**src/rtl/fetch_pkg.sv**
```systemverilog
// Shared defaults and redirect-source encoding for the prefetching fetch stage.
package fetch_pkg;

  localparam int unsigned START_ADDR_DEF = 32;
  localparam int unsigned ISR_ADDR_DEF   = 0;
  localparam int unsigned NOP_WORD       = 0;

  typedef enum logic [1:0] {
    RD_NONE,
    RD_BR,
    RD_INT,
    RD_RET
  } redir_src_t;

endpackage

```
**src/rtl/fetch_fifo.sv**
```systemverilog
// Prefetch queue: synchronous FIFO with flush; push and pop may coincide even when full.
module fetch_fifo
  import fetch_pkg::*;
#(
  parameter int W     = 16,
  parameter int DEPTH = 4
) (
  input  logic                         clk,
  input  logic                         rst,
  input  logic                         flush,
  input  logic                         push,
  input  logic [W-1:0]                 push_data,
  input  logic                         pop,
  output logic [W-1:0]                 head,
  output logic [$clog2(DEPTH+1)-1:0]   count
);

  localparam int PW = $clog2(DEPTH);
  localparam int CW = $clog2(DEPTH+1);

  logic [W-1:0]  mem [DEPTH];
  logic [PW-1:0] rd_ptr;
  logic [PW-1:0] wr_ptr;
  logic          do_push;
  logic          do_pop;

  assign do_pop  = pop && (count != '0);
  assign do_push = push && ((count != CW'(DEPTH)) || do_pop);
  assign head    = mem[rd_ptr];

  always_ff @(posedge clk or negedge rst) begin
    if (!rst) begin
      rd_ptr <= '0;
      wr_ptr <= '0;
      count  <= '0;
      for (int i = 0; i < DEPTH; i++) mem[i] <= W'(NOP_WORD);
    end else if (flush) begin
      rd_ptr <= '0;
      wr_ptr <= '0;
      count  <= '0;
    end else begin
      if (do_push) begin
        mem[wr_ptr] <= push_data;
        wr_ptr      <= wr_ptr + PW'(1);
      end
      if (do_pop) rd_ptr <= rd_ptr + PW'(1);
      case ({do_push, do_pop})
        2'b10:   count <= count + CW'(1);
        2'b01:   count <= count - CW'(1);
        default: count <= count;
      endcase
    end
  end

endmodule

```
**src/rtl/fetch_prefetch.sv**
```systemverilog
// Fetch stage: issues in-order memory requests into a prefetch queue and handles
// branch, interrupt and return-address redirects, discarding stale in-flight words.
module fetch_prefetch
  import fetch_pkg::*;
#(
  parameter int W         = 16,
  parameter int AW        = 32,
  parameter int DEPTH     = 4,
  parameter int MAX_OUT   = 4,
  parameter int RET_WORDS = 2,
  parameter logic [AW-1:0] START_ADDR = AW'(START_ADDR_DEF),
  parameter logic [AW-1:0] ISR_ADDR   = AW'(ISR_ADDR_DEF)
) (
  input  logic          clk,
  input  logic          rst,
  input  logic          redir_valid,
  input  logic [AW-1:0] redir_target,
  input  logic          int_req,
  output logic          int_ack,
  input  logic          ret_wr,
  input  logic [W-1:0]  ret_word,
  input  logic          ret_go,
  output logic          imem_req,
  output logic [AW-1:0] imem_addr,
  input  logic          imem_gnt,
  input  logic          imem_rvalid,
  input  logic [W-1:0]  imem_rdata,
  output logic          out_valid,
  input  logic          out_ready,
  output logic [W-1:0]  out_instr,
  output logic [AW-1:0] out_pc,
  output logic [AW-1:0] out_pc_1
);

  localparam int OW = $clog2(MAX_OUT+1);
  localparam int CW = $clog2(DEPTH+1);
  localparam int RB = RET_WORDS*W;

  logic          live;
  logic [AW-1:0] fpc;
  logic [AW-1:0] head_pc;
  logic [OW-1:0] outstanding;
  logic [OW-1:0] outstanding_nxt;
  logic [OW-1:0] drop_cnt;
  logic [RB-1:0] ret_buf;
  logic [RB-1:0] ret_buf_nxt;
  logic          ret_pend;
  logic [CW-1:0] q_count;
  logic [W-1:0]  q_head;
  redir_src_t    src;
  logic [AW-1:0] redir_pc;
  logic          redirect;
  logic          fire;
  logic          drop;
  logic          push;
  logic          pop;

  // Returned words enter at the bottom, so the first word popped ends up most significant.
  generate
    if (RET_WORDS > 1) begin : g_ret_shift
      assign ret_buf_nxt = ret_wr ? {ret_buf[RB-W-1:0], ret_word} : ret_buf;
    end else begin : g_ret_single
      assign ret_buf_nxt = ret_wr ? ret_word : ret_buf;
    end
  endgenerate

  always_comb begin
    src      = RD_NONE;
    redir_pc = head_pc;
    if (!live) begin
      src = RD_NONE;
    end else if (redir_valid) begin
      src      = RD_BR;
      redir_pc = redir_target;
    end else if (int_req) begin
      src      = RD_INT;
      redir_pc = ISR_ADDR;
    end else if (ret_pend) begin
      src      = RD_RET;
      redir_pc = ret_buf_nxt[AW-1:0];
    end
  end

  assign redirect  = (src != RD_NONE);
  assign int_ack   = (src == RD_INT);

  assign imem_req  = live && ((int'(q_count) + int'(outstanding)) < DEPTH)
                          && (int'(outstanding) < MAX_OUT);
  assign imem_addr = fpc;
  assign fire      = imem_req && imem_gnt;

  assign drop      = imem_rvalid && (drop_cnt != '0);
  assign push      = imem_rvalid && (drop_cnt == '0) && !redirect;
  assign pop       = out_valid && out_ready && !redirect;

  assign outstanding_nxt = outstanding + OW'(fire) - OW'(imem_rvalid);

  assign out_valid = (q_count != '0);
  assign out_instr = out_valid ? q_head : W'(NOP_WORD);
  assign out_pc    = head_pc;
  assign out_pc_1  = head_pc + AW'(1);

  fetch_fifo #(
    .W     (W),
    .DEPTH (DEPTH)
  ) u_fifo (
    .clk       (clk),
    .rst       (rst),
    .flush     (redirect),
    .push      (push),
    .push_data (imem_rdata),
    .pop       (pop),
    .head      (q_head),
    .count     (q_count)
  );

  always_ff @(posedge clk or negedge rst) begin
    if (!rst) begin
      live        <= 1'b0;
      fpc         <= START_ADDR;
      head_pc     <= START_ADDR;
      outstanding <= '0;
      drop_cnt    <= '0;
      ret_buf     <= '0;
      ret_pend    <= 1'b0;
    end else begin
      live        <= 1'b1;
      outstanding <= outstanding_nxt;
      ret_buf     <= ret_buf_nxt;

      if (ret_go)             ret_pend <= 1'b1;
      else if (src == RD_RET) ret_pend <= 1'b0;

      // After a redirect every word still in flight belongs to the old stream.
      if (redirect) begin
        fpc      <= redir_pc;
        head_pc  <= redir_pc;
        drop_cnt <= outstanding_nxt;
      end else begin
        if (fire) fpc     <= fpc + AW'(1);
        if (pop)  head_pc <= head_pc + AW'(1);
        if (drop) drop_cnt <= drop_cnt - OW'(1);
      end
    end
  end

endmodule
```
**config.mk**
```make
export PLATFORM = asap7
export DESIGN_NAME = fetch_prefetch
export DESIGN_NICKNAME = d
export VERILOG_FILES = /design/src/rtl/fetch_pkg.sv /design/src/rtl/fetch_fifo.sv /design/src/rtl/fetch_prefetch.sv
export SDC_FILE = /design/constraint.sdc
export NUM_CORES = 1
export LEC_CHECK = 0
export ABC_AREA = 0
export CAP_MARGIN = 10
export CORE_AREA = 2 2 19.6 19.8
export CORNER = BC
export CTS_CLUSTER_DIAMETER = 40
export DETAILED_ROUTE_END_ITERATION = 8
export DIE_AREA = 0 0 21.6 21.8
export DONT_BUFFER_PORTS = 1
export GPL_TIMING_DRIVEN = 0
export PLACE_DENSITY = 0.67
export SLEW_MARGIN = 20
export SYNTH_ARGS = -nofsm -noshare
export SYNTH_HDL_FRONTEND = slang
export SYNTH_SLANG_ARGS = --single-unit
```
**constraint.sdc**
```tcl
# times in ps, capacitances in fF
create_clock -name clk -period 668 [get_ports clk]
set_input_delay 167 -clock clk [delete_from_list [all_inputs] [get_ports clk]]
set_output_delay 167 -clock clk [all_outputs]
set_load 2 [all_outputs]
```
-- Word-level counts from Yosys, hierarchy flattened
Index checks and enable logic that the tools add are counted.
- bitwise operators: 3
- muxes and demuxes: 30
- magnitude comparators: 5
- equality and inequality tests: 5
- reductions and logical operators: 25
- add/subtract/negate cells: 10
- operators with widths (kind ; number):
    two-way mux 32 bit ; 9
    adder 32 x 1 -> 32 bit (second input constant) ; 2
    bitwise mux 64 bit ; 1
    two-way mux 16 bit ; 4
    binary-select mux 16 bit (select 2 bit) ; 1
    demux 16 bit (select 2 bit) ; 1
    two-way mux 2 bit ; 8
    nonzero test 2 bit ; 7
    logical AND 1 bit ; 11
    two-way mux 3 bit ; 3
    nonzero test 3 bit ; 3
    == test 2 bit (second input constant) ; 3
    >= comparator 3 bit (second input constant) ; 2
    inverter 2 -> 3 bit ; 2
    case mux 3 bit (2 select lines) ; 1
    subtractor 3 x 1 -> 3 bit (second input constant) ; 2
    adder 2 x 1 -> 2 bit (second input constant) ; 2
    adder 3 x 3 -> 4 bit ; 1
    < comparator 4 x 3 -> 1 bit (second input constant) ; 1
    adder 3 x 1 -> 3 bit ; 1
    adder 3 x 1 -> 3 bit (second input constant) ; 1
    logical NOT 3 bit ; 1
    < comparator 3 x 1 -> 1 bit (second input constant) ; 1
    < comparator 3 bit (second input constant) ; 1
    other kinds (8) ; 9
- bits of input ports: 73
- bits in registers: 175

-- Depth between registers and ports, before layout
- depth after elaboration: 13
- gate-level depth with buffers: 10
- depth with buffers taken out: 8

-- By module
From an unflattened synthesis, not the netlist that was laid out.
- cells, all modules: 1124
- area total of the unflattened synthesis: 155.073 um^2
- modules (own cells, without submodules) (module ; sequential area each (um^2) ; instances ; area an instance (um^2) ; cells each):
    fetch_prefetch ; 39.424 ; 1 ; 98.313 ; 715
    fetch_fifo ; 26.915 ; 1 ; 56.760 ; 409

-- Worst setup path before layout
Ideal clock, no wire load.
- path type: flip-flop to output port
- from: reg head_pc[0], in the netlist out_pc[0]
- to: out out_pc_1[29]
- arrival: 261.6 ps
- path buffers: 3
- path slack: 239.4 ps
- cell stages (with the launch flop): 10
- cells stage by stage: DFFASRHQNx1 > OR4x1 > BUFx6f > OR4x2 > OR4x1 > BUFx6f > BUFx2 > OR3x1 > OAI21x1 > AND2x2
- word-level cells in the longest chain between the ends: 1
- ends and longest elaborated chain (item ; RTL line ; text):
    start: declaration ; fetch_prefetch.sv:41 ; logic [AW-1:0] head_pc;
    start signal: assignment ; fetch_prefetch.sv:137 ; head_pc <= redir_pc;
    start signal: assignment ; fetch_prefetch.sv:141 ; if (pop) head_pc <= head_pc + AW'(1);
    adder 32 x 1 -> 32 bit ; fetch_prefetch.sv:101 ; assign out_pc_1 = head_pc + AW'(1);
    end: declaration ; fetch_prefetch.sv:32 ; output logic [AW-1:0] out_pc_1
No other way between the ends.

-- Worst setup path after layout
Ends and elaborated chain as after synthesis.

==> qor.txt <==
outcome -> complete, but fails checks
failing checks -> slew limit
Int Pwr -> 868 uW
critical path fanouts, max -> 10
WL/cell -> 2.97 um
Setup Fix Bufs, Post-CTS -> 0
pre-CTS WS -> 214 ps
Core Region -> 307 um2
Worst Max-Slew Pin Slew -> 363 ps
site row count -> 65
Rel. slew slack -> -13.5%
area grow syn2layout -> 11.8%
Area after DPL -> 163 um2
initial drt markers -> 328
CP arrival -> 357 ps
# port buffers -> 0
LEAKAGE -> 0.0906 uW
PwrDens -> 8090 nW/um2
die area -> 471 um2
Worst-path clk slew -> 14 ps
Hold WS -> 37.3 ps
Clk pwr share -> 25.4%
CTS tree -> built
Vias -> 11413
register area share after synthesis -> 43.8%
Req. time, crit path -> 501 ps
Final min period -> 524 ps
post-route cell area -> 169 um2
r2r worst-path depth -> 8
crit start category -> flop
max cap viols -> 0
pin count of the biggest net entering global routing -> 176
synth warn -> 1
root buf cell -> BUFx4
Clock H-tree levels -> 4
Starting Density -> 49.3%
final wirelength -> 4240 um
number of synthesized register bits -> 175
Crit. End Element -> output port
Longest Clk Path Bufs -> 2
switching pwr -> 502 uW
RSZ-0062 raised after global routing -> false
final setup fails -> 0
# DRC -> 0
Die H -> 21.8 um
Worst VDD drop -> 2.19 mV
Hold Vio Cnt, Final -> 0
first-pass GRT wire length -> 6180 um
TritonCTS Buffers -> 17
sw frac -> 36.6%
Final HPWL DP -> 3220 um
worst skew pair latency -> 66 ps
commonest cells after routing, fill and taps aside -> TIEHIx1 (176), DFFASRHQNx1 (175), INVx1 (121), NAND2x1 (119), OA21x2 (106)
global route overflow -> 0
setup ws final -> 144 ps
post-CTS resize count -> 0
nets@finish -> 1359
Final Cycle Share -> 78.5%
Min-Delay Path Class -> flop to flop
crit path kind -> flop to output port
Final Max Tran Viols -> 64
Hold Path Cell Cnt -> 1
gr usage total -> 10.7%
Ant. Diodes -> 0
GP Congestion -> 0.617
Die Wd -> 21.6 um
# clock sinks -> 175
DR pass1 iterations -> 4
combinational share of power -> 36.6%
Netlist cell types -> 35
fmax -> 1.91 GHz
layout cell share with drive strength beyond 1 -> 30.1%
number of global-route vias before repair -> 9976
Mapped Avg Cell Area -> 0.139 um2
sequential power share -> 37.9%
I/O pin cnt -> 188
synthesized area -> 151 um2
CTS hold repair buffers -> 0
antenna viol nets, final -> 0
vias per inst -> 8.00
post-route setup TNS -> 0 ps
synthesized netlist cell count -> 1090
Worst Skew -> 5.43 ps
commonest non-fill, non-tap cell in the layout -> TIEHIx1
synth_stat cells:
cell type | n | area share, %
NOR3x1 | 3 | 0.32
XNOR2x2 | 43 | 4.6
DFFASRHQNx1 | 175 | 44
AO32x1 | 20 | 1.5
AND5x1 | 4 | 0.31
AOI21x1 | 20 | 1.5
AO21x1 | 69 | 4.0
AO221x1 | 8 | 0.77
NAND3x1 | 2 | 0.21
INVx1 | 121 | 3.5
AND3x1 | 15 | 0.87
NOR2x1 | 42 | 2.4
OR4x2 | 1 | 0.077
OR3x2 | 1 | 0.067
AND2x2 | 60 | 3.5
OR5x1 | 11 | 0.85
OA31x2 | 1 | 0.14
AOI22x1 | 8 | 0.77
OR2x2 | 22 | 1.3
OR3x1 | 58 | 3.4
OR4x1 | 14 | 0.94
AOI221x1 | 2 | 0.27
FAx1 | 1 | 0.13
BUFx2 | 67 | 3.2
NAND2x1 | 119 | 6.9
AO22x1 | 1 | 0.087
OA22x2 | 2 | 0.19
AND4x1 | 7 | 0.47
OA21x2 | 106 | 7.1
OAI21x1 | 31 | 2.4
TIEHIx1 | 1 | 0.029
OA211x2 | 47 | 3.6
XOR2x2 | 5 | 0.53
BUFx6f | 2 | 0.19
MAJx2 | 1 | 0.087
power by group through the flow:
stage                     sequential, uW  clock [uW]  combinational, uW
final                                520         348                502
after global routing                 524         361                525
after CTS                            519         350                497
after detailed placement             526           0                496
after global placement               525           0                493
after floorplan                      516           0                436
registers in the layout, indices dropped and copies added (netlist names), 2 cells and up:
signal and cells:
out_pc 32, outstanding 3, ret_buf 32, u_fifo.wr_ptr 2
imem_addr 32, u_fifo.mem 64, drop_cnt 3, u_fifo.rd_ptr 2
u_fifo.count 3
routing by layer:
layer  track usage (%)  vias to the layer above  wire (um)
M2                22.2                     6436       1370
M7                   0                        -          0
M5                2.21                        0        131
M4                5.98                      132        650
M6                   0                        0          0
M1                   -                     3904          -
M3                21.9                      941       2090
logic make-up (layout without fill, tap and decap cells):
group	Yosys count	after routing	synth area share, %
compound gates	315	315	22.5
fa+ha+maj	2	2	0.221
other cells	1	176	0.0289
flops	175	175	43.8
simple gates	359	359	21.5
xor+xnor	48	48	5.08
buf+inv	190	222	6.91
metrics by stage:
| step | util (%) | cells | power (uW) |
|---|---|---|---|
| after global routing | 55.1 | 1427 | 1410 |
| after CTS | 55.0 | 1426 | 1370 |
| after global placement | 53.0 | 1395 | 1020 |
| final | 55.1 | 1427 | 1370 |
| after floorplan | - | 1265 | 952 |
| after detailed placement | 53.0 | 1395 | 1020 |
final timing paths:
path | end | slack (ps) | from
setup / recovery | out_pc_1[29] | 144 | out_pc[0]$_DFFE_PN0P_
hold / removal | ret_buf[29]$_DFF_PN0_ | 37 | ret_buf[29]$_DFF_PN0_
setup reg to reg | out_pc[25]$_DFFE_PN0P_ | 359 | out_pc[0]$_DFFE_PN0P_
hold reg to reg | ret_buf[29]$_DFF_PN0_ | 37 | ret_buf[29]$_DFF_PN0_
max in group asynchronous | imem_addr[5]$_DFFE_PN1P_ | 392 | rst
min in group asynchronous | u_fifo.mem[9]$_DFFE_PN0P_ | 83 | rst
layout make-up:
type	count	area [um2]
buffer	69	5.18
clock buffer	20	4.01
clock inverter	11	1.98
fill	1662	138
inverter	121	5.29
multi-input combinational	724	74.6
sequential	175	66.3
tap	130	3.79
tie	176	7.70
timing repair buffer	1	0.437
worst max-delay path: stages, from the launching register on:
cell and delay [ps]:
DFFASRHQNx1 62, OR4x1 36, BUFx6f 18, OR4x2 37, OR4x1 31, BUFx6f 16
BUFx2 25, OR3x1 29, OAI21x1 12, AND2x2 20
Note: power is estimated with default switching activity, not from simulation.
